Note: the PDK is modified. The flow below ran on ASAP7 with modified .lib files, in which the cells' delays, pin capacitances and power were randomly rescaled. The results are therefore not those of the original ASAP7. The other PDK files (.lef, .gds, wire RC) are unchanged.

File: src/rtl/ic_write_buffer_if.sv
// Push/pull and head-entry bundle between the IC register front end, the
// write buffer and the downstream dispatcher.
interface ic_write_buffer_if #(
    parameter int K = 10,
    parameter int N = 32,
    parameter int D = 8
);
    localparam int LOG2_K = $clog2(K);
    localparam int LOG2_D = $clog2(D);

    logic              Push;
    logic [LOG2_K-1:0] PushAddr;
    logic [N-1:0]      PushVal;
    logic              PushWrite;
    logic              PullEn;
    logic [LOG2_K-1:0] AddrBuffer;
    logic [N-1:0]      ValBuffer;
    logic              WriteOp;
    logic              IsEmpty;
    logic              IsFull;
    logic [LOG2_D:0]   Count;
    logic              Start;
    logic              Overflow;
    logic              Underflow;

    modport master (
        output Push, PushAddr, PushVal, PushWrite, PullEn,
        input  AddrBuffer, ValBuffer, WriteOp, IsEmpty, IsFull, Count,
               Start, Overflow, Underflow
    );

    modport slave (
        input  Push, PushAddr, PushVal, PushWrite, PullEn,
        output AddrBuffer, ValBuffer, WriteOp, IsEmpty, IsFull, Count,
               Start, Overflow, Underflow
    );
endinterface

File: src/rtl/ic_write_buffer.sv
// First-word-fall-through queue of pending IC register writes; the head entry
// is presented combinationally and Start pulses when work first appears.
module ic_write_buffer #(
    parameter int K = 10,
    parameter int N = 32,
    parameter int D = 8
) (
    input  logic               Clk,
    input  logic               Rst,
    input  logic               Pwr_off,
    ic_write_buffer_if.slave   bus
);
    localparam int LOG2_K = $clog2(K);
    localparam int LOG2_D = $clog2(D);
    localparam int CNT_W  = LOG2_D + 1;
    localparam int ENT_W  = 1 + LOG2_K + N;

    typedef enum logic {EMPTY, ACTIVE} state_t;

    logic [ENT_W-1:0]  mem [D];
    logic [LOG2_D-1:0] wp_reg, rp_reg;
    logic [CNT_W-1:0]  cnt_reg, cnt_next;
    state_t            state_reg, state_next;
    logic              start_reg, start_next;
    logic              ovf_reg, unf_reg;
    logic              run, is_empty, is_full, pull_acc, push_acc;
    logic [ENT_W-1:0]  head;

    // Power-off behaves exactly like reset, so both simply stop normal operation.
    assign run      = Rst && !Pwr_off;
    assign is_empty = (cnt_reg == '0);
    assign is_full  = (cnt_reg == CNT_W'(D));
    assign pull_acc = run && bus.PullEn && !is_empty;
    assign push_acc = run && bus.Push && (!is_full || pull_acc);

    always_comb begin
        cnt_next = cnt_reg;
        case ({push_acc, pull_acc})
            2'b10:   cnt_next = cnt_reg + 1'b1;
            2'b01:   cnt_next = cnt_reg - 1'b1;
            default: cnt_next = cnt_reg;
        endcase
    end

    // Start only fires leaving EMPTY; a refill in the same cycle as the last pull keeps ACTIVE.
    always_comb begin
        state_next = state_reg;
        start_next = 1'b0;
        case (state_reg)
            EMPTY: begin
                if (push_acc) begin
                    state_next = ACTIVE;
                    start_next = 1'b1;
                end
            end
            ACTIVE: begin
                if (pull_acc && !push_acc && cnt_reg == CNT_W'(1))
                    state_next = EMPTY;
            end
            default: state_next = EMPTY;
        endcase
    end

    always_ff @(posedge Clk) begin
        if (!Rst || Pwr_off) begin
            wp_reg    <= '0;
            rp_reg    <= '0;
            cnt_reg   <= '0;
            state_reg <= EMPTY;
            start_reg <= 1'b0;
            ovf_reg   <= 1'b0;
            unf_reg   <= 1'b0;
        end else begin
            if (push_acc) wp_reg <= wp_reg + 1'b1;
            if (pull_acc) rp_reg <= rp_reg + 1'b1;
            cnt_reg   <= cnt_next;
            state_reg <= state_next;
            start_reg <= start_next;
            if (bus.Push && !push_acc) ovf_reg <= 1'b1;
            if (bus.PullEn && is_empty) unf_reg <= 1'b1;
        end
    end

    always_ff @(posedge Clk) begin
        if (push_acc)
            mem[wp_reg] <= {bus.PushWrite, bus.PushAddr, bus.PushVal};
    end

    // Stale storage is never visible: the head is masked while empty.
    assign head           = is_empty ? '0 : mem[rp_reg];
    assign bus.WriteOp    = head[ENT_W-1];
    assign bus.AddrBuffer = head[N +: LOG2_K];
    assign bus.ValBuffer  = head[N-1:0];
    assign bus.IsEmpty    = is_empty;
    assign bus.IsFull     = is_full;
    assign bus.Count      = cnt_reg;
    assign bus.Start      = start_reg;
    assign bus.Overflow   = ovf_reg;
    assign bus.Underflow  = unf_reg;
endmodule

File: src/flat_wrapper.sv
// flat-port wrapper written by rule: the top's interface ports become plain ports
module ic_write_buffer_flat 
#(
    parameter int K = 10,
    parameter int N = 32,
    parameter int D = 8
)
  (Clk, Rst, Pwr_off, bus_Push, bus_PushAddr, bus_PushVal, bus_PushWrite, bus_PullEn, bus_AddrBuffer, bus_ValBuffer, bus_WriteOp, bus_IsEmpty, bus_IsFull, bus_Count, bus_Start, bus_Overflow, bus_Underflow);
  ic_write_buffer_if #(.K(K), .N(N), .D(D)) bus_i ();
  input  logic Clk;
  input  logic Rst;
  input  logic Pwr_off;
  input wire logic [$bits(bus_i.Push)-1:0] bus_Push;
  input wire logic [$bits(bus_i.PushAddr)-1:0] bus_PushAddr;
  input wire logic [$bits(bus_i.PushVal)-1:0] bus_PushVal;
  input wire logic [$bits(bus_i.PushWrite)-1:0] bus_PushWrite;
  input wire logic [$bits(bus_i.PullEn)-1:0] bus_PullEn;
  output wire logic [$bits(bus_i.AddrBuffer)-1:0] bus_AddrBuffer;
  output wire logic [$bits(bus_i.ValBuffer)-1:0] bus_ValBuffer;
  output wire logic [$bits(bus_i.WriteOp)-1:0] bus_WriteOp;
  output wire logic [$bits(bus_i.IsEmpty)-1:0] bus_IsEmpty;
  output wire logic [$bits(bus_i.IsFull)-1:0] bus_IsFull;
  output wire logic [$bits(bus_i.Count)-1:0] bus_Count;
  output wire logic [$bits(bus_i.Start)-1:0] bus_Start;
  output wire logic [$bits(bus_i.Overflow)-1:0] bus_Overflow;
  output wire logic [$bits(bus_i.Underflow)-1:0] bus_Underflow;
  assign bus_i.Push = bus_Push;
  assign bus_i.PushAddr = bus_PushAddr;
  assign bus_i.PushVal = bus_PushVal;
  assign bus_i.PushWrite = bus_PushWrite;
  assign bus_i.PullEn = bus_PullEn;
  assign bus_AddrBuffer = bus_i.AddrBuffer;
  assign bus_ValBuffer = bus_i.ValBuffer;
  assign bus_WriteOp = bus_i.WriteOp;
  assign bus_IsEmpty = bus_i.IsEmpty;
  assign bus_IsFull = bus_i.IsFull;
  assign bus_Count = bus_i.Count;
  assign bus_Start = bus_i.Start;
  assign bus_Overflow = bus_i.Overflow;
  assign bus_Underflow = bus_i.Underflow;
  ic_write_buffer #(.K(K), .N(N), .D(D)) u_core (.Clk(Clk), .Rst(Rst), .Pwr_off(Pwr_off), .bus(bus_i));
endmodule
File: config.mk
export PLATFORM = asap7
export DESIGN_NAME = ic_write_buffer_flat
export DESIGN_NICKNAME = d
export VERILOG_FILES = /design/src/rtl/ic_write_buffer_if.sv /design/src/rtl/ic_write_buffer.sv /design/src/flat_wrapper.sv
export SDC_FILE = /design/constraint.sdc
export NUM_CORES = 1
export LEC_CHECK = 0
export ABC_AREA = 1
export BUFFER_PORTS_ARGS = -buffer_cell BUFx2_ASAP7_75t_R
export CAP_MARGIN = 10
export CORE_MARGIN = 3
export CORE_UTILIZATION = 59
export CORNER = TC
export DETAILED_ROUTE_END_ITERATION = 8
export GPL_TIMING_DRIVEN = 0
export PLACE_DENSITY = 0.79
export SETUP_SLACK_MARGIN = 20.0
export SLEW_MARGIN = 10
export SYNTH_ARGS = -nofsm -noshare
export SYNTH_HDL_FRONTEND = slang
export SYNTH_SLANG_ARGS = --single-unit
export TC_NLDM_LIB_FILES = /design/modified/asap7sc7p5t_AO_RVT_TT_nldm_211120.lib /design/modified/asap7sc7p5t_INVBUF_RVT_TT_nldm_220122.lib /design/modified/asap7sc7p5t_OA_RVT_TT_nldm_211120.lib /design/modified/asap7sc7p5t_SIMPLE_RVT_TT_nldm_211120.lib /design/modified/asap7sc7p5t_SEQ_RVT_TT_nldm_220123.lib
File: constraint.sdc
# times in ps, capacitances in fF
create_clock -name Clk -period 345 [get_ports Clk]
set_input_delay 103.5 -clock Clk [delete_from_list [all_inputs] [get_ports Clk]]
set_output_delay 103.5 -clock Clk [all_outputs]
set_load 2 [all_outputs]
File: asap7_excerpts/config.mk
# Some lines of asap7/config.mk
# A value set with ?= is a default, which the design's own settings replace.
export DONT_USE_CELLS          = *x1p*_ASAP7* *xp*_ASAP7*
export DONT_USE_CELLS          += SDF* ICG*
export IO_PLACER_H             ?= M4
export IO_PLACER_V             ?= M5
export PLACE_DENSITY ?= 0.60
export MIN_ROUTING_LAYER       ?= M2
export MIN_CLK_ROUTING_LAYER   ?= M4
export MAX_ROUTING_LAYER       ?= M7
File: asap7_excerpts/tech.lef
# Some lines of asap7/lef/asap7_tech_1x_201209.lef
LAYER M1
  TYPE ROUTING ;
  DIRECTION VERTICAL ;
  PITCH 0.036 ;
  WIDTH 0.018 ;
END M1
LAYER M2
  TYPE ROUTING ;
  DIRECTION HORIZONTAL ;
  WIDTH 0.018 ;
  PITCH 0.045 0.036 ;
END M2
LAYER M3
  TYPE ROUTING ;
  DIRECTION VERTICAL ;
  PITCH 0.036 ;
  WIDTH 0.018 ;
END M3
LAYER M4
  TYPE ROUTING ;
  DIRECTION HORIZONTAL ;
  PITCH 0.048 ;
  WIDTH 0.024 ;
END M4
LAYER M5
  TYPE ROUTING ;
  DIRECTION VERTICAL ;
  PITCH 0.048 ;
  WIDTH 0.024 ;
END M5
LAYER M6
  TYPE ROUTING ;
  DIRECTION HORIZONTAL ;
  PITCH 0.064 ;
  WIDTH 0.032 ;
END M6
LAYER M7
  TYPE ROUTING ;
  DIRECTION VERTICAL ;
  PITCH 0.064 ;
  WIDTH 0.032 ;
  TYPE ROUTING ;
  DIRECTION VERTICAL ;
END M7
# Some lines of asap7/lef/asap7sc7p5t_28_R_1x_220121a.lef
SITE asap7sc7p5t
  CLASS CORE ;
  SIZE 0.054 BY 0.270 ;
END asap7sc7p5t
File: asap7_excerpts/setRC.tcl
# Some lines of asap7/setRC.tcl
# kohm/um and fF/um, for estimates until the routed wires are extracted.
set_layer_rc -layer M2 -resistance 4.62311E-02 -capacitance 1.84542E-01
set_layer_rc -layer M3 -resistance 3.63251E-02 -capacitance 1.53955E-01
set_layer_rc -layer M4 -resistance 2.03083E-02 -capacitance 1.89434E-01
set_layer_rc -layer M5 -resistance 1.93005E-02 -capacitance 1.71593E-01
set_layer_rc -layer M6 -resistance 1.18619E-02 -capacitance 1.76146E-01
set_layer_rc -layer M7 -resistance 1.25311E-02 -capacitance 1.47030E-01
set_wire_rc -signal -resistance 3.23151E-02 -capacitance 1.73323E-01
set_wire_rc -clock -resistance 5.13971E-02 -capacitance 1.44549E-01
File: asap7_excerpts/modified/cells.lib
/* Modified .lib (not the original ASAP7 values) */
/* Excerpt of the modified library that the flow read. It holds, for a selection of cell families,
   the type with the most instances after synthesis of run 1. Some cells of the worst setup path
   after synthesis of run 1 are included. Some of that path's arcs have their delay table, with only
   the index points near the path's slews and loads. Where several tables fit an arc's edges, the
   slowest sets its delay; tables that set no delay on this path are left out. The other tables are
   samples, cut to their first index points. All files have the units and conditions of the first.
   Other cells, attributes and tables are omitted. */
/* /design/modified/asap7sc7p5t_AO_RVT_TT_nldm_211120.lib (modified) */
library (asap7sc7p5t_AO_RVT_TT_nldm_211120) {
  delay_model : table_lookup;
  capacitive_load_unit (1,ff);
  leakage_power_unit : "1pW";
  time_unit : "1ps";
  voltage_unit : "1V";
  nom_voltage : 0.7;
  lu_table_template (delay_template_7x7_x1) {
    variable_1 : input_net_transition;
    variable_2 : total_output_net_capacitance;
  }
  power_lut_template (power_template_7x7_x1) {
    variable_1 : input_transition_time;
    variable_2 : total_output_net_capacitance;
  }
  cell (AO21x1_ASAP7_75t_R) {
    area : 0.08748;
    leakage_power () {
      value : 228.106;
    }
    pin (Y) {
      direction : output;
      function : "(A1 * A2) + (B)";
      max_capacitance : 46.08;
      internal_power () {
        related_pin : "B";
        when : "(!A1 * !A2)";
        rise_power (power_template_7x7_x1) {
          index_1 ("5, 10, 20");
          index_2 ("0.72, 1.44, 2.88");
          values ( \
            "0.0950077, 0.0988184, 0.101938", \
            "0.0910973, 0.0946928, 0.0979273", \
            "0.0872658, 0.0902961, 0.0943779" \
          );
        }
      }
    }
    pin (A1) {
      direction : input;
      capacitance : 0.45038;
      rise_capacitance : 0.45038;
      fall_capacitance : 0.443458;
    }
    pin (A2) {
      direction : input;
      capacitance : 0.461716;
      rise_capacitance : 0.461716;
      fall_capacitance : 0.461384;
    }
    pin (B) {
      direction : input;
      capacitance : 0.462297;
      rise_capacitance : 0.457253;
      fall_capacitance : 0.462297;
    }
  }
  cell (AOI21x1_ASAP7_75t_R) {
    area : 0.11664;
    pin (Y) {
      direction : output;
      function : "(!A1 * !B) + (!A2 * !B)";
      max_capacitance : 23.04;
      timing () {
        related_pin : "B";
        timing_sense : negative_unate;
        timing_type : combinational;
        when : "(A1 * !A2)";
        cell_rise (delay_template_7x7_x1) {
          index_1 ("20, 40");
          index_2 ("1.44, 2.88");
          values ( \
            "10.7539, 14.1415", \
            "13.9754, 18.0521" \
          );
        }
      }
    }
    pin (A1) {
      direction : input;
      capacitance : 0.901141;
      rise_capacitance : 0.890052;
      fall_capacitance : 0.901141;
    }
    pin (A2) {
      direction : input;
      capacitance : 0.780264;
      rise_capacitance : 0.780264;
      fall_capacitance : 0.779597;
    }
    pin (B) {
      direction : input;
      capacitance : 0.91884;
      rise_capacitance : 0.91884;
      fall_capacitance : 0.917244;
    }
  }
}
/* /design/modified/asap7sc7p5t_INVBUF_RVT_TT_nldm_220122.lib (modified) */
library (asap7sc7p5t_INVBUF_RVT_TT_nldm_211120) {
  lu_table_template (delay_template_7x7_x1) {
    variable_1 : input_net_transition;
    variable_2 : total_output_net_capacitance;
  }
  cell (BUFx2_ASAP7_75t_R) {
    area : 0.0729;
    leakage_power () {
      value : 266.031;
    }
    pin (Y) {
      direction : output;
      function : "A";
      max_capacitance : 92.16;
    }
    pin (A) {
      direction : input;
      capacitance : 0.518251;
      rise_capacitance : 0.518251;
      fall_capacitance : 0.518203;
    }
  }
  cell (BUFx3_ASAP7_75t_R) {
    area : 0.08748;
    pin (Y) {
      direction : output;
      function : "A";
      max_capacitance : 92.16;
      timing () {
        related_pin : "A";
        timing_sense : positive_unate;
        timing_type : combinational;
        cell_fall (delay_template_7x7_x1) {
          index_1 ("10, 20, 40");
          index_2 ("5.76, 11.52");
          values ( \
            "22.6209, 28.8265", \
            "26.0147, 32.0628", \
            "32.0086, 38.2372" \
          );
        }
      }
    }
    pin (A) {
      direction : input;
      capacitance : 0.610702;
      rise_capacitance : 0.610702;
      fall_capacitance : 0.610679;
    }
  }
  cell (INVx1_ASAP7_75t_R) {
    area : 0.04374;
    leakage_power () {
      value : 84.412;
    }
    pin (Y) {
      direction : output;
      function : "!A";
      max_capacitance : 46.08;
      timing () {
        related_pin : "A";
        timing_sense : negative_unate;
        timing_type : combinational;
        cell_fall (delay_template_7x7_x1) {
          index_1 ("10, 20, 40");
          index_2 ("0.72, 1.44, 2.88, 5.76");
          values ( \
            "8.33006, 10.9724, 16.0237, 26.0811", \
            "10.9146, 14.4442, 19.8738, 29.9128", \
            "14.3305, 19.2484, 26.5499, 37.8529" \
          );
        }
      }
    }
    pin (A) {
      direction : input;
      capacitance : 0.588932;
      rise_capacitance : 0.588932;
      fall_capacitance : 0.588665;
    }
  }
}
/* /design/modified/asap7sc7p5t_OA_RVT_TT_nldm_211120.lib (modified) */
library (asap7sc7p5t_OA_RVT_TT_nldm_211120) {
  lu_table_template (delay_template_7x7_x1) {
    variable_1 : input_net_transition;
    variable_2 : total_output_net_capacitance;
  }
  power_lut_template (power_template_7x7_x1) {
    variable_1 : input_transition_time;
    variable_2 : total_output_net_capacitance;
  }
  cell (OAI21x1_ASAP7_75t_R) {
    area : 0.11664;
    leakage_power () {
      value : 166.701;
    }
    pin (Y) {
      direction : output;
      function : "(!A1 * !A2) + (!B)";
      max_capacitance : 46.08;
      timing () {
        related_pin : "A1";
        timing_sense : negative_unate;
        timing_type : combinational;
        cell_rise (delay_template_7x7_x1) {
          index_1 ("5, 10");
          index_2 ("0.72, 1.44, 2.88");
          values ( \
            "9.09181, 11.5996, 16.5767", \
            "10.4268, 12.9598, 17.9683" \
          );
        }
      }
      internal_power () {
        related_pin : "B";
        when : "(!A1 * A2)";
        rise_power (power_template_7x7_x1) {
          index_1 ("5, 10");
          index_2 ("0.72, 1.44, 2.88");
          values ( \
            "0.340016, 0.343668, 0.349536", \
            "0.330112, 0.336726, 0.33913" \
          );
        }
      }
    }
    pin (A1) {
      direction : input;
      capacitance : 1.05678;
      rise_capacitance : 1.05678;
      fall_capacitance : 1.0422;
    }
    pin (A2) {
      direction : input;
      capacitance : 0.904872;
      rise_capacitance : 0.904872;
      fall_capacitance : 0.904801;
    }
    pin (B) {
      direction : input;
      capacitance : 1.18816;
      rise_capacitance : 1.18612;
      fall_capacitance : 1.18816;
    }
  }
}
/* /design/modified/asap7sc7p5t_SIMPLE_RVT_TT_nldm_211120.lib (modified) */
library (asap7sc7p5t_SIMPLE_RVT_TT_nldm_211120) {
  lu_table_template (delay_template_7x7_x1) {
    variable_1 : input_net_transition;
    variable_2 : total_output_net_capacitance;
  }
  cell (AND3x1_ASAP7_75t_R) {
    area : 0.08748;
    leakage_power () {
      value : 213.611;
    }
    pin (Y) {
      direction : output;
      function : "(A * B * C)";
      max_capacitance : 46.08;
      timing () {
        related_pin : "A";
        timing_sense : positive_unate;
        timing_type : combinational;
        cell_rise (delay_template_7x7_x1) {
          index_1 ("5, 10, 20");
          index_2 ("0.72, 1.44, 2.88");
          values ( \
            "21.2461, 24.915, 31.1896", \
            "22.503, 26.2178, 32.4203", \
            "25.2831, 28.8912, 35.1547" \
          );
        }
      }
    }
    pin (A) {
      direction : input;
      capacitance : 0.701808;
      rise_capacitance : 0.701031;
      fall_capacitance : 0.701808;
    }
    pin (B) {
      direction : input;
      capacitance : 0.658088;
      rise_capacitance : 0.658088;
      fall_capacitance : 0.64391;
    }
    pin (C) {
      direction : input;
      capacitance : 0.657225;
      rise_capacitance : 0.657225;
      fall_capacitance : 0.64174;
    }
  }
  cell (NAND2x1_ASAP7_75t_R) {
    area : 0.08748;
    leakage_power () {
      value : 200.718;
    }
    pin (Y) {
      direction : output;
      function : "(!A) + (!B)";
      max_capacitance : 46.08;
      timing () {
        related_pin : "A";
        timing_sense : negative_unate;
        timing_type : combinational;
        cell_rise (delay_template_7x7_x1) {
          index_1 ("10, 20, 40");
          index_2 ("1.44, 2.88, 5.76");
          values ( \
            "8.94086, 12.3406, 19.1079", \
            "11.0652, 14.507, 21.274", \
            "14.939, 18.9657, 25.7957" \
          );
        }
      }
    }
    pin (A) {
      direction : input;
      capacitance : 0.910968;
      rise_capacitance : 0.910968;
      fall_capacitance : 0.877653;
    }
    pin (B) {
      direction : input;
      capacitance : 0.911105;
      rise_capacitance : 0.909736;
      fall_capacitance : 0.911105;
    }
  }
  cell (NOR2x1_ASAP7_75t_R) {
    area : 0.08748;
    leakage_power () {
      value : 86.9866;
    }
    pin (Y) {
      direction : output;
      function : "(!A * !B)";
      max_capacitance : 46.08;
      timing () {
        related_pin : "A";
        timing_sense : negative_unate;
        timing_type : combinational;
        cell_rise (delay_template_7x7_x1) {
          index_1 ("5, 10");
          index_2 ("0.72, 1.44");
          values ( \
            "7.69181, 10.017", \
            "8.93795, 11.2815" \
          );
        }
      }
    }
    pin (A) {
      direction : input;
      capacitance : 1.05143;
      rise_capacitance : 1.01193;
      fall_capacitance : 1.05143;
    }
    pin (B) {
      direction : input;
      capacitance : 1.06804;
      rise_capacitance : 1.06804;
      fall_capacitance : 1.06545;
    }
  }
  cell (OR3x1_ASAP7_75t_R) {
    area : 0.08748;
    leakage_power () {
      value : 198.561;
    }
    pin (Y) {
      direction : output;
      function : "(A) + (B) + (C)";
      max_capacitance : 46.08;
      timing () {
        related_pin : "A";
        timing_sense : positive_unate;
        timing_type : combinational;
        cell_rise (delay_template_7x7_x1) {
          index_1 ("5, 10, 20");
          index_2 ("0.72, 1.44");
          values ( \
            "10.7768, 13.2556", \
            "12.1341, 14.6083", \
            "14.4629, 16.943" \
          );
        }
      }
    }
    pin (A) {
      direction : input;
      capacitance : 0.550103;
      rise_capacitance : 0.550103;
      fall_capacitance : 0.548153;
    }
    pin (B) {
      direction : input;
      capacitance : 0.514348;
      rise_capacitance : 0.503821;
      fall_capacitance : 0.514348;
    }
    pin (C) {
      direction : input;
      capacitance : 0.514614;
      rise_capacitance : 0.503105;
      fall_capacitance : 0.514614;
    }
  }
  cell (XOR2x2_ASAP7_75t_R) {
    area : 0.16038;
    leakage_power () {
      value : 526.449;
    }
    pin (Y) {
      direction : output;
      function : "(A * !B) + (!A * B)";
      max_capacitance : 92.16;
      timing () {
        related_pin : "A";
        timing_sense : positive_unate;
        timing_type : combinational;
        when : "!B";
        cell_rise (delay_template_7x7_x1) {
          index_1 ("5, 10");
          index_2 ("1.44, 2.88");
          values ( \
            "14.1104, 16.5034", \
            "14.8493, 17.2407" \
          );
        }
      }
    }
    pin (A) {
      direction : input;
      capacitance : 1.03134;
      rise_capacitance : 0.939845;
      fall_capacitance : 1.03134;
    }
    pin (B) {
      direction : input;
      capacitance : 1.08867;
      rise_capacitance : 1.08867;
      fall_capacitance : 1.08006;
    }
  }
}
/* /design/modified/asap7sc7p5t_SEQ_RVT_TT_nldm_220123.lib (modified) */
library (asap7sc7p5t_SEQ_RVT_TT_nldm_220123) {
  lu_table_template (delay_template_7x7) {
    variable_1 : input_net_transition;
    variable_2 : total_output_net_capacitance;
  }
  power_lut_template (passive_power_template_7x1) {
    variable_1 : input_transition_time;
  }
  cell (DFFHQNx1_ASAP7_75t_R) {
    area : 0.2916;
    leakage_power () {
      value : 342.308;
    }
    pin (QN) {
      direction : output;
      function : "IQN";
      max_capacitance : 46.08;
      timing () {
        related_pin : "CLK";
        timing_sense : non_unate;
        timing_type : rising_edge;
        cell_fall (delay_template_7x7) {
          index_1 ("5, 10");
          index_2 ("2.88, 5.76");
          values ( \
            "46.5665, 56.3832", \
            "47.9396, 57.7567" \
          );
        }
      }
    }
    pin (CLK) {
      direction : input;
      capacitance : 0.455747;
      rise_capacitance : 0.455488;
      fall_capacitance : 0.455747;
      internal_power () {
        when : "(!D * !QN)";
        fall_power (passive_power_template_7x1) {
          index_1 ("5, 10, 20");
          values ( \
            "0.407424, 0.404988, 0.400799" \
          );
        }
      }
    }
    pin (D) {
      direction : input;
      capacitance : 0.536469;
      rise_capacitance : 0.536469;
      fall_capacitance : 0.533478;
    }
    ff (IQN,IQNN) {
      clocked_on : "CLK";
      next_state : "!D";
    }
  }
}
(results with the modified .lib)
* Word-level counts from Yosys, hierarchy flattened
Memories as Yosys holds them, arrays and structs flattened. A register that Yosys moved wholly into a read port is not among the register bits.
Index checks and enable logic that the tools add are counted.
Widths: inputs -> output; s select.
** Operators by class
- Add/subtract/negate cells :: 4
- Eq/ne operators :: 4
- Multiplexer cells :: 8
- Bitwise gates (word level) :: 1
- Reductions and logical operators :: 19
** Operators with widths (count)
- $mux 37 :: 1
- $logic_and 1x1->1 :: 9
- $pmux 4 s2 :: 1
- $add 3x1->3 const B :: 2
- $mux 3 :: 2
- $logic_not 1->1 :: 5
- $add 4x1->4 const B :: 1
- $eq 4x1->1 const B :: 1
- $eq 4x4->1 const B :: 1
- $logic_not 4->1 :: 1
- $sub 4x1->4 const B :: 1
- $mux 1 :: 3
- $eq 2x1->1 const B :: 1
- $eq 2x2->1 const B :: 1
- $logic_or 1x1->1 :: 2
- $pmux 1 s2 :: 1
- $reduce_bool 2->1 :: 1
- $reduce_or 2->1 :: 1
- $not 1->1 :: 1
** Storage, ports and cells
- Flip-flop bits (word level) :: 14
- Memory bits (writable) :: 296
- Input port bits :: 42
- Output and inout bits :: 46
- Logic and storage cells :: 44
- Memories :: 1
** Memory list
- u_core.mem :: depth 8, bits a word 37, rd ports 1, clocked after memory_dff 1, wr ports 1, line ic_write_buffer.sv:20 : logic [ENT_W-1:0] mem [D];

* Logic depth before layout (Yosys ltp)
Gate-level depths: netlist of run 1.
- Depth in word-level cells :: 11
- Depth in mapped cells :: 9
- Depth with buffers taken out :: 8

* Worst setup path before layout of run 1
OpenSTA, ideal clock, no wires.
- Kind :: flip-flop to output port
- From :: register u_core.cnt_reg[0], in the netlist u_core.bus.Count[0]
- To :: output port bus_ValBuffer[10]
- Arrival :: 189.0 ps
- Data required time :: 241.5 ps
- Setup slack :: 52.5 ps
- Stages on the path, launching flop included :: 8
- Path buffers :: 2
- Path through :: DFFHQNx1 -> NAND2x1 -> INVx1 -> NAND2x1 -> INVx1 -> BUFx3 -> BUFx3 -> AOI21x1
** Between the ends
- Word-level cells in the longest chain between the ends :: 2
** Ends and longest elaborated chain
- from (decl) :: line ic_write_buffer.sv:22 : logic [CNT_W-1:0] cnt_reg, cnt_next;
- from (signal assigned) :: line ic_write_buffer.sv:76 : cnt_reg <= cnt_next;
- $logic_not 4->1 :: line ic_write_buffer.sv:31 : assign is_empty = (cnt_reg == '0);
- $mux 37 :: line ic_write_buffer.sv:90 : assign head = is_empty ? '0 : mem[rp_reg];
- to (decl) :: line flat_wrapper.sv:19 : output wire logic [$bits(bus_i.ValBuffer)-1:0] bus_ValBuffer;
Every way passes these cells.

* The excerpt's cells in the synthesized netlist of run 1
** Instances and area
- AO21x1 :: count 669, area 58.524 µm²
- DFFHQNx1 :: count 313, area 91.271 µm²
- OAI21x1 :: count 299, area 34.875 µm²
- BUFx2 :: count 117, area 8.529 µm²
- INVx1 :: count 61, area 2.668 µm²
- AOI21x1 :: count 50, area 5.832 µm²
- NAND2x1 :: count 23, area 2.012 µm²
- BUFx3 :: count 12, area 1.050 µm²
- AND3x1 :: count 7, area 0.612 µm²
- XOR2x2 :: count 5, area 0.802 µm²
- NOR2x1 :: count 4, area 0.350 µm²
- OR3x1 :: count 3, area 0.262 µm²
- other types (13) :: count 49, area 6.605 µm²
- total :: count 1612, area 213.393 µm²

* Worst setup path after synthesis of run 1, arc by arc
OpenSTA, ideal clock, no wires.
** Launch
- Kind :: flip-flop to output port
- Clock arrival at the launching flip-flop :: 0.0 ps
** Arc by arc
- DFFHQNx1 :: pins CLK->QN, edges rise->fall, input slew 0.0 ps, fanout 5, output load 3.92 fF, cell delay 48.7 ps
- NAND2x1 :: pins A->Y, edges fall->rise, input slew 32.8 ps, fanout 4, output load 4.00 fF, cell delay 20.0 ps
- INVx1 :: pins A->Y, edges rise->fall, input slew 26.5 ps, fanout 5, output load 3.92 fF, cell delay 25.8 ps
- NAND2x1 :: pins A->Y, edges fall->rise, input slew 33.3 ps, fanout 2, output load 1.50 fF, cell delay 13.8 ps
- INVx1 :: pins A->Y, edges rise->fall, input slew 14.9 ps, fanout 2, output load 1.13 fF, cell delay 11.3 ps
- BUFx3 :: pins A->Y, edges fall->fall, input slew 12.4 ps, fanout 10, output load 8.56 fF, cell delay 26.4 ps
- BUFx3 :: pins A->Y, edges fall->fall, input slew 21.9 ps, fanout 10, output load 9.17 fF, cell delay 30.2 ps
- AOI21x1 :: pins B->Y, edges fall->rise, input slew 23.3 ps, fanout 1, output load 2.00 fF, cell delay 12.6 ps
** At the end point
- Arrival :: 189.0 ps
- Data required time :: 241.5 ps
- Setup slack :: 52.5 ps

(results with the modified .lib)
==> reports/qor.csv, run 1 <==
metric,value,unit
total die area,626,sq um
ordered cell list for the critical path,"BUFx6f, BUFx12f, BUFx12f, AO21x1, AO21x1, AO21x1, AOI21x1, BUFx3",
routed vias,16300,
clock sink count,313,
Simple-Gate Fraction of Synth Area,2.64,%
Starting Density,60.4,%
max reg flops,296,
post-synthesis sequential element count,313,
CP most frequent cell,AO21x1,
count of endpoints failing setup in the final report,37,
Synth Instances,1612,
number of antenna cells inserted,0,
# IOs,88,
CTS tree,built,
clk_skew,6.75,ps
PnR Total Power,1.83,mW
Final period util,111,%
Critical-path top delay cell,DFFHQNx2,
complex-gate fraction of the synthesized area,46.8,%
NumNets Final,1803,
critical path buffer and inverter count,4,
setup slack on the worst flop-to-flop path,100,ps
Setup crit start kind,register,
Top reg by flops,u_core.mem,
status,finished with violations,
latest clock arrival within the worst-skew pair,91,ps
final hold viol count,0,
worst reg2reg path startpoint,u_core.wp_reg[0],
beginning of the worst hold path,u_core.mem[6][9],
critical path's top delay family,buffers and inverters,
maxcap violations,0,
TritonCTS buffer count,39,
Fin Hold WS,43.8,ps
share of flip-flops with an asynchronous set or reset,0,%
part of the Yosys area used for sequential elements,42.8,%
netlist area before placement,213,sq um
adder-cell area share of the yosys netlist,0,%
number of DRC violations after detailed-routing iteration 0,291,
DR DRC count,0,
clock edge transition at the registers on the reported setup and hold paths,14,ps
worst-case headroom to the max-slew limit,62.4,%
core footprint,353,sq um
largest stage delay on the critical path,55,ps
number of H-tree branching levels,2,
Worst Path Max Fanout,10,
Synth top area share,42.8,%
# port buffers,87,
leading cell types by total area after synthesis,"DFFHQNx1, AO21x1, OAI21x1, BUFx2, AOI21x1",
largest net degree at the start of global routing,12,
area occupied by registers,91.3,sq um
xor and xnor area share after synthesis,0.376,%
leakage power total,443,nW
synth warn,1,
per-cell routed wire length,2.84,um
minimum clock period after layout,384,ps
all-layer global routing usage,10.2,%
Post-Syn Area per Cell,0.132,sq um
DP HPWL,3880,um
capturing point of the worst reg2reg path,u_core.mem[1][7],
Worst EP required,242,ps
count of nets left with antenna violations after detail routing,0,
part of the total power dissipated in sequential elements,46.2,%
"buffers from clock root to sink, at most",3,
CTS Root Cell,BUFx4,
Hold Path Sink,u_core.mem[6][9],
critical path class,register to output pin,
synthesized netlist net count,1654,
Power Dens Cells,7590,mW/mm^2
largest family of logic cells by synthesized area,compound AO/OA/AOI/OAI gates,
number of rows in the core area,69,
growth of design area from synthesis to finish,12.9,%
Worst setup EP type,output pin,
placer congestion estimate,0.591,
Post-synth top cells,"AO21x1, DFFHQNx1, OAI21x1",
hold buffer count at cts,0,
"Design Area, Final",241,sq um
iteration count of the initial detailed-routing pass,4,
combinational cell fraction of total power,12.6,%
Tightest Hold Check Type,register to register,
library cell occupying the most area in the post-synthesis netlist,DFFHQNx1,
number of unique standard cell types used by synthesis,25,
final worst-path setup slack,-39.1,ps
final-report max-slew violation count,0,
placement-stage worst setup slack,3.14,ps
total congestion overflow after global routing,0,
die width,25.0,um
multi-input logic area,106,sq um
fraction of layout cells with a size suffix above 1,19.9,%
internal power summed over all cells,1.31,mW
arrival time at the worst endpoint,281,ps
per-cell via count in the routed design,8.50,
Die Height,25.0,um
setup repair after global routing missed its margin,true,
global-route wire length before repair,8140,um
violations in the final reports,setup timing,
slew at the pin with the worst max-slew slack,120,ps
hold-critical path depth,2,
number of cells on the worst reg-to-reg path,6,
Max rail drop VDD,2.58,mV
net switching power,0.518,mW
number of fill cells in the layout,1846,
instance area at placement,224,sq um
primary flip-flop cell chosen by synthesis mapping,DFFHQNx1,
number of global-route vias before repair,14800,
most common cell in the netlist,AO21x1,
proportion of power drawn by the clock network,41.2,%
Net Sw Frac,28.3,%
peak clock frequency supported by timing,2.60,GHz
total wire length,5460,um
## power groups by stage
stage / clock [mW] / sequential [mW] / combinational [mW]
2_1_floorplan: 0 / 0.862 / 0.191
3_3_place_gp: 0 / 0.865 / 0.222
3_5_place_dp: 0 / 0.867 / 0.224
4_1_cts: 0.750 / 0.845 / 0.229
5_1_grt: 0.787 / 0.847 / 0.241
6_report: 0.753 / 0.845 / 0.230
## stage by stage
stage / TNS, ps / utilization (%) / std cells
CTS: -1373 / 68.1 / 1919
finish: -1376 / 68.3 / 1921
detailed placement: 0 / 63.4 / 1837
floorplan: 0 / - / 1612
global placement: 0 / 63.4 / 1837
global route: -1747 / 68.3 / 1921
## worst max path at each step
stage	endpoint	from	cells past startpoint	slack [ps]
final	bus_ValBuffer[5]	register	8	-39
after global placement	bus_ValBuffer[20]	u_core.bus.Count[0]	8	8
after CTS	bus_ValBuffer[6]	register	8	-39
after floorplan	bus_ValBuffer[10]	u_core.bus.Count[0]	7	53
after global routing	bus_ValBuffer[2]	register	8	-49
after detailed placement	bus_ValBuffer[12]	u_core.bus.Count[0]	8	3
## what timing repair did
action,4_1_cts,5_1_grt
setup endpoints to repair,38,38
resized for setup,205,4
setup buffers,15,2
cloned,4,0
pin swaps,9,7
## final cells by class
| type | count | area share, % |
|---|---|---|
| timing repair buffer | 108 | 4.00 |
| multi-input combinational | 1082 | 44.2 |
| sequential | 313 | 37.9 |
| buffer | 152 | 7.39 |
| tap | 138 | 1.67 |
| inverter | 65 | 1.30 |
| clock buffer | 61 | 3.55 |
| clock inverter | 2 | 0.0605 |
## kinds of logic (layout without fill, tap and decap cells)
group | Yosys count | after routing
compound gates | 1023 | 1023
flops | 313 | 313
buf+inv | 217 | 388
simple gates | 54 | 54
xor+xnor | 5 | 5
## worst register-to-register path, delay by kind of cell, from the launching register on
family / cells / stage delay [ps]
AOI/OAI and AO/OA: 2 / 27
DFF: 1 / 58
and+or+nand+nor: 1 / 41
buffers and inverters: 3 / 110
## placed cells by master (no fill, tap or decap), types with 2 or more instances in the layout
cell,n
AND3x1,7
AO21x1,669
AO32x1,2
AOI21x1,50
BUFx12f,22
BUFx2,138
BUFx3,63
BUFx4,6
BUFx4f,14
BUFx6f,43
BUFx8,34
DFFHQNx1,312
INVx1,55
INVx2,4
INVx3,6
NAND2x1,21
NAND2x2,10
NAND3x1,5
NOR2x1,4
OA21x2,2
OAI21x1,299
OR3x1,3
XOR2x2,5
## routing by layer
layer | routed length (um) | part of all wire (%) | track usage, %
M7 | 0 | 0 | 0
M6 | 0 | 0 | 0
M5 | 162 | 3.0 | 2.16
M4 | 709 | 13 | 3.08
M3 | 2760 | 51 | 21.7
M2 | 1820 | 33 | 22.4
(Power assumes the default switching activity.)
==> inputs of run 2 (changes only) <==
==> constraint.sdc (replaced) <==
# times in ps, capacitances in fF
create_clock -name Clk -period 345 [get_ports Clk]
set_input_delay 34.5 -clock Clk [delete_from_list [all_inputs] [get_ports Clk]]
set_output_delay 34.5 -clock Clk [all_outputs]
set_load 2 [all_outputs]
(results with the modified .lib)
==> run 2 against run 1 <==
The run now ends clean; routed wire length fell by 0.88%; global-route usage decreased by 0.12 points; final cell count rose by 1.7%; cell area fell by 0.59%; count of clock-buffer cells in the layout is the same; via count grew 0.54%; clock skew is 0.067 ps lower; critical endpoint is now bus_ValBuffer[27]; register-to-register slack barely moved; sequential power is essentially flat; critical path type unchanged.
==> reports/qor.csv, run 2 (same netlist as run 1, synthesis figures left out) <==
metric,value,unit
clock sink count,313,
count of endpoints failing setup in the final report,0,
Power Dens Cells,7640,mW/mm^2
# IOs,88,
iteration count of the initial detailed-routing pass,4,
CTS Root Cell,BUFx4,
number of H-tree branching levels,2,
total congestion overflow after global routing,0,
per-cell routed wire length,2.77,um
count of nets left with antenna violations after detail routing,0,
setup repair after global routing missed its margin,true,
clk_skew,6.68,ps
global-route wire length before repair,8080,um
Worst EP required,311,ps
most used cells in the layout excluding fill and tap cells,"AO21x1, DFFHQNx1, OAI21x1, BUFx2, INVx1",
fraction of layout cells with a size suffix above 1,21.1,%
critical path class,register to output pin,
final-report max-slew violation count,0,
number of DRC violations after detailed-routing iteration 0,311,
arrival time at the worst endpoint,282,ps
# placed instances,1837,
Worst setup EP type,output pin,
"buffers from clock root to sink, at most",3,
net switching power,0.518,mW
total die area,626,sq um
post-route non-filler standard cell count,1954,
number of cells on the worst reg-to-reg path,6,
largest net degree at the start of global routing,12,
core footprint,353,sq um
Setup crit start kind,register,
Top reg by flops,u_core.mem,
slew at the pin with the worst max-slew slack,119,ps
Worst Path Max Fanout,10,
CTS tree,built,
largest stage delay on the critical path,64,ps
Critical-path top delay cell,DFFHQNx2,
status,"finished, final reports clean",
worst-case headroom to the max-slew limit,62.8,%
Max rail drop VDD,2.87,mV
latest clock arrival within the worst-skew pair,91,ps
combinational cell fraction of total power,12.8,%
# port buffers,87,
routed vias,16400,
"commonest non-fill, non-tap cell in the layout",AO21x1,
clock edge transition at the registers on the reported setup and hold paths,14,ps
total wire length,5410,um
Starting Density,60.4,%
proportion of power drawn by the clock network,41.1,%
growth of design area from synthesis to finish,12.3,%
die width,25.0,um
placer congestion estimate,0.591,
ordered cell list for the critical path,"INVx4, BUFx12f, BUFx6f, AO21x1, AO21x1, AOI21x1, BUFx2",
number of antenna cells inserted,0,
CP most frequent cell,AO21x1,
part of the total power dissipated in sequential elements,46.2,%
TritonCTS buffer count,39,
number of global-route vias before repair,14800,
Final period util,91.6,%
all-layer global routing usage,10.1,%
NumNets Final,1836,
number of rows in the core area,69,
internal power summed over all cells,1.31,mW
hold-critical path depth,3,
final hold viol count,0,
Tightest Hold Check Type,primary input to register,
number of fill cells in the layout,1875,
PnR Total Power,1.83,mW
minimum clock period after layout,316,ps
leakage power total,420,nW
per-cell via count in the routed design,8.40,
peak clock frequency supported by timing,3.16,GHz
maxcap violations,0,
Die Height,25.0,um
DP HPWL,3880,um
max reg flops,296,
utilization of the core after routing,67.8,%
DR DRC count,0,
Setup TNS Final,0,ps
Net Sw Frac,28.3,%
run 2: changes by cell type in the layout (fill, tap and decap cells not counted), sizes merged:
cell  delta
BUF     +33
run 2: path summary, 6_finish.rpt:
check	to	from	slack, ps
setup reg to reg	u_core.mem[1][7]	u_core.wp_reg[0]	100
setup / recovery	bus_ValBuffer[27]	register	29
hold / removal	u_core.mem[1][23]	bus_PushVal[23]	6
hold reg to reg	u_core.mem[6][9]	u_core.mem[6][9]	44
run 2: through the flow:
| stage | hold slack [ps] | worst slack (ps) | area, sq um |
|---|---|---|---|
| 3_5_place_dp | 43.9 | 72.1 | 224 |
| 3_3_place_gp | 43.6 | 77.4 | 224 |
| 5_1_grt | -0.0116 | 16.9 | 240 |
| 6_report | 5.54 | 28.9 | 240 |
| 2_1_floorplan | 42.3 | 122 | 213 |
| 4_1_cts | 0.100 | 19.2 | 237 |
run 2: critical path, delay by kind of cell, from the launching register on:
| family | cells | cell delay [ps] |
|---|---|---|
| compound gates | 3 | 31 |
| buf+inv | 4 | 86 |
| flops | 1 | 64 |
run 2: final cells by class:
| cell class | instances | area, sq um | area share (%) |
|---|---|---|---|
| clock buffer | 61 | 8.54 | 3.57 |
| tap | 138 | 4.02 | 1.68 |
| timing repair buffer | 141 | 10.5 | 4.37 |
| sequential | 313 | 91.3 | 38.1 |
| multi-input combinational | 1082 | 106 | 44.4 |
| buffer | 152 | 15.7 | 6.57 |
| clock inverter | 2 | 0.146 | 0.0609 |
| inverter | 65 | 3.03 | 1.27 |
run 2: power groups by stage:
stage | registers, mW | clock network, mW | logic, mW
final | 0.845 | 0.752 | 0.234
after global routing | 0.847 | 0.787 | 0.245
after CTS | 0.845 | 0.750 | 0.232
after detailed placement | 0.867 | 0 | 0.224
after global placement | 0.865 | 0 | 0.222
after floorplan | 0.862 | 0 | 0.191
run 2: layer usage:
layer	wire [um]	track usage, %	vias to the layer above
M7	0	0	-
M6	0	0	0
M5	158	1.92	4
M4	671	3.00	146
M3	2710	21.6	1130
M2	1870	22.2	9093
M1	-	-	6049
run 2: what timing repair did:
item                                   4_1_cts  5_1_grt
hold buffers                                40        5
setup endpoints to repair                   38       38
endpoints found under the hold margin      186       23
pin swaps                                    0        0
cloned                                       0        1
setup buffers                                4        4
resized for setup                           40       81
==> inputs of run 3 (changes only) <==
--- a/config.mk
+++ b/config.mk
@@ -6,14 +6,14 @@
 export NUM_CORES = 1
 export LEC_CHECK = 0
 export ABC_AREA = 1
-export BUFFER_PORTS_ARGS = -buffer_cell BUFx2_ASAP7_75t_R
 export CAP_MARGIN = 10
-export CORE_MARGIN = 3
 export CORE_UTILIZATION = 59
 export CORNER = TC
 export DETAILED_ROUTE_END_ITERATION = 8
+export DONT_BUFFER_PORTS = 1
 export GPL_TIMING_DRIVEN = 0
-export PLACE_DENSITY = 0.79
+export PLACE_DENSITY = 0.77
+export RECOVER_POWER = 25
 export SETUP_SLACK_MARGIN = 20.0
 export SLEW_MARGIN = 10
 export SYNTH_ARGS = -nofsm -noshare
(results with the modified .lib)
==> run 3 against run 2 <==
Maximum frequency down 1.2%; final cell count down 0.61%; register-to-register slack worse by 75 ps; global-route usage up 4.0 points; count of clock-buffer cells in the layout up 1; critical path depth up 3; power up 2.3%; setup slack worse by 3.8 ps; via count down 1.6%; clock power up 4.9%; combinational power up 2%; largest cell class unchanged.
==> reports/qor.csv, run 3 (same netlist as run 1, synthesis figures left out) <==
metric,value,unit
status,"finished, final reports clean",
NumNets Final,1822,
worst setup path startpoint,u_core.bus.Count[3],
count of endpoints failing setup in the final report,0,
routed vias,16200,
ordered cell list for the critical path,"BUFx2, INVx1, NAND2x2, NOR2x1, AOI21x1, BUFx2, NAND2x1, BUFx6f, OAI21x1, BUFx2",
Tightest Hold Check Type,primary input to register,
number of rows in the core area,70,
setup slack on the worst flop-to-flop path,25,ps
hold-critical path depth,5,
iteration count of the initial detailed-routing pass,4,
core footprint,358,sq um
worst-case headroom to the max-slew limit,61.7,%
peak clock frequency supported by timing,3.13,GHz
Worst Path Max Fanout,10,
M3 wire length,2610,um
growth of design area from synthesis to finish,10.6,%
total wire length,5150,um
net switching power,0.523,mW
CTS Root Cell,BUFx4,
capturing point of the worst reg2reg path,u_core.mem[7][12],
clock sink count,313,
DP HPWL,3650,um
Worst setup EP type,register,
routed wl M4,613,um
placer congestion estimate,0.584,
# port buffers,0,
Final period util,92.7,%
arrival time at the worst endpoint,398,ps
DR DRC count,0,
number of antenna cells inserted,0,
total die area,442,sq um
"buffers from clock root to sink, at most",3,
part of the total power dissipated in sequential elements,45.1,%
final hold viol count,0,
all-layer global routing usage,14.1,%
TritonCTS buffer count,39,
beginning of the worst hold path,bus_PushVal[18],
final-report max-slew violation count,0,
"commonest non-fill, non-tap cell in the layout",AO21x1,
fraction of layout cells with a size suffix above 1,20.1,%
Critical-path top delay cell,BUFx2,
clk_skew,6.92,ps
per-cell via count in the routed design,8.32,
most used cells in the layout excluding fill and tap cells,"AO21x1, DFFHQNx1, OAI21x1, BUFx2, INVx1",
number of global-route vias before repair,14500,
global-route wire length before repair,7780,um
Max rail drop VDD,2.59,mV
largest net degree at the start of global routing,12,
Hold Path Sink,u_core.mem[2][18],
number of cells on the worst reg-to-reg path,10,
per-cell routed wire length,2.65,um
max reg flops,296,
critical path class,register to register,
CTS tree,built,
maxcap violations,0,
worst reg2reg path startpoint,u_core.bus.Count[3],
final worst-path setup slack,25.1,ps
Die Height,21.0,um
setup repair after global routing missed its margin,true,
Worst EP required,423,ps
Power Dens Cells,7940,mW/mm^2
placement-stage worst setup slack,81.3,ps
Setup TNS Final,0,ps
internal power summed over all cells,1.35,mW
latest clock arrival within the worst-skew pair,90,ps
minimum clock period after layout,320,ps
proportion of power drawn by the clock network,42.1,%
# IOs,88,
clock edge transition at the registers on the reported setup and hold paths,14,ps
Setup crit start kind,register,
Top reg by flops,u_core.mem,
number of H-tree branching levels,2,
combinational cell fraction of total power,12.8,%
Net Sw Frac,27.9,%
CP most frequent cell,BUFx2,
M2 WL,1790,um
Starting Density,59.6,%
largest stage delay on the critical path,50,ps
die width,21.0,um
total congestion overflow after global routing,0,
slew at the pin with the worst max-slew slack,122,ps
leakage power total,395,nW
count of nets left with antenna violations after detail routing,0,
number of DRC violations after detailed-routing iteration 0,314,
[run 3: critical path, delay by kind of cell (launching register included)]
| kind | cells | cell delay, ps |
|---|---|---|
| AOI/OAI and AO/OA | 2 | 32 |
| buffers and inverters | 5 | 150 |
| and+or+nand+nor | 3 | 65 |
| DFF | 1 | 48 |
[run 3: layout make-up]
cell class	count	area [sq um]
tap	140	4.08
clock buffer	62	9.19
timing repair buffer	127	9.30
inverter	65	2.93
sequential	313	91.3
clock inverter	1	0.0729
multi-input combinational	1082	106
buffer	152	13.1
fill	1946	122
[run 3: routing by layer]
layer,part of all wire (%),GRT usage (%)
M2,35,32.1
M3,51,30.3
M4,12,3.24
M5,2.4,2.59
M6,0.019,0
M7,0,0
[run 3: worst max-delay path by stage]
stage	end	cells past startpoint
6_report	u_core.mem[7][12]	10
2_1_floorplan	bus_ValBuffer[10]	7
5_1_grt	bus_ValBuffer[20]	7
3_3_place_gp	bus_ValBuffer[20]	7
3_5_place_dp	bus_ValBuffer[20]	7
4_1_cts	bus_AddrBuffer[2]	6
[run 3: repair_timing]
item                                   in CTS  in global routing
hold buffers                              119                  3
setup buffers                               1                  4
resized for setup                          10                 13
endpoints found under the hold margin     309                  7
setup endpoints to repair                  37                 37
[run 3: power by group through the flow]
| stage | logic, mW | clock network, mW | registers, mW |
|---|---|---|---|
| 2_1_floorplan | 0.191 | 0 | 0.862 |
| 3_3_place_gp | 0.213 | 0 | 0.865 |
| 3_5_place_dp | 0.215 | 0 | 0.866 |
| 4_1_cts | 0.238 | 0.788 | 0.845 |
| 5_1_grt | 0.250 | 0.824 | 0.847 |
| 6_report | 0.239 | 0.789 | 0.844 |
[run 3: through the flow]
step	area (sq um)	power, mW	util, %	cells	hold slack [ps]
global route	236	1.92	65.9	1942	0.0576
floorplan	213	1.05	-	1612	42.3
detailed placement	217	1.08	60.7	1752	43.8
CTS	236	1.87	65.8	1935	0.301
finish	236	1.87	65.9	1942	3.29
global placement	217	1.08	60.7	1752	43.6
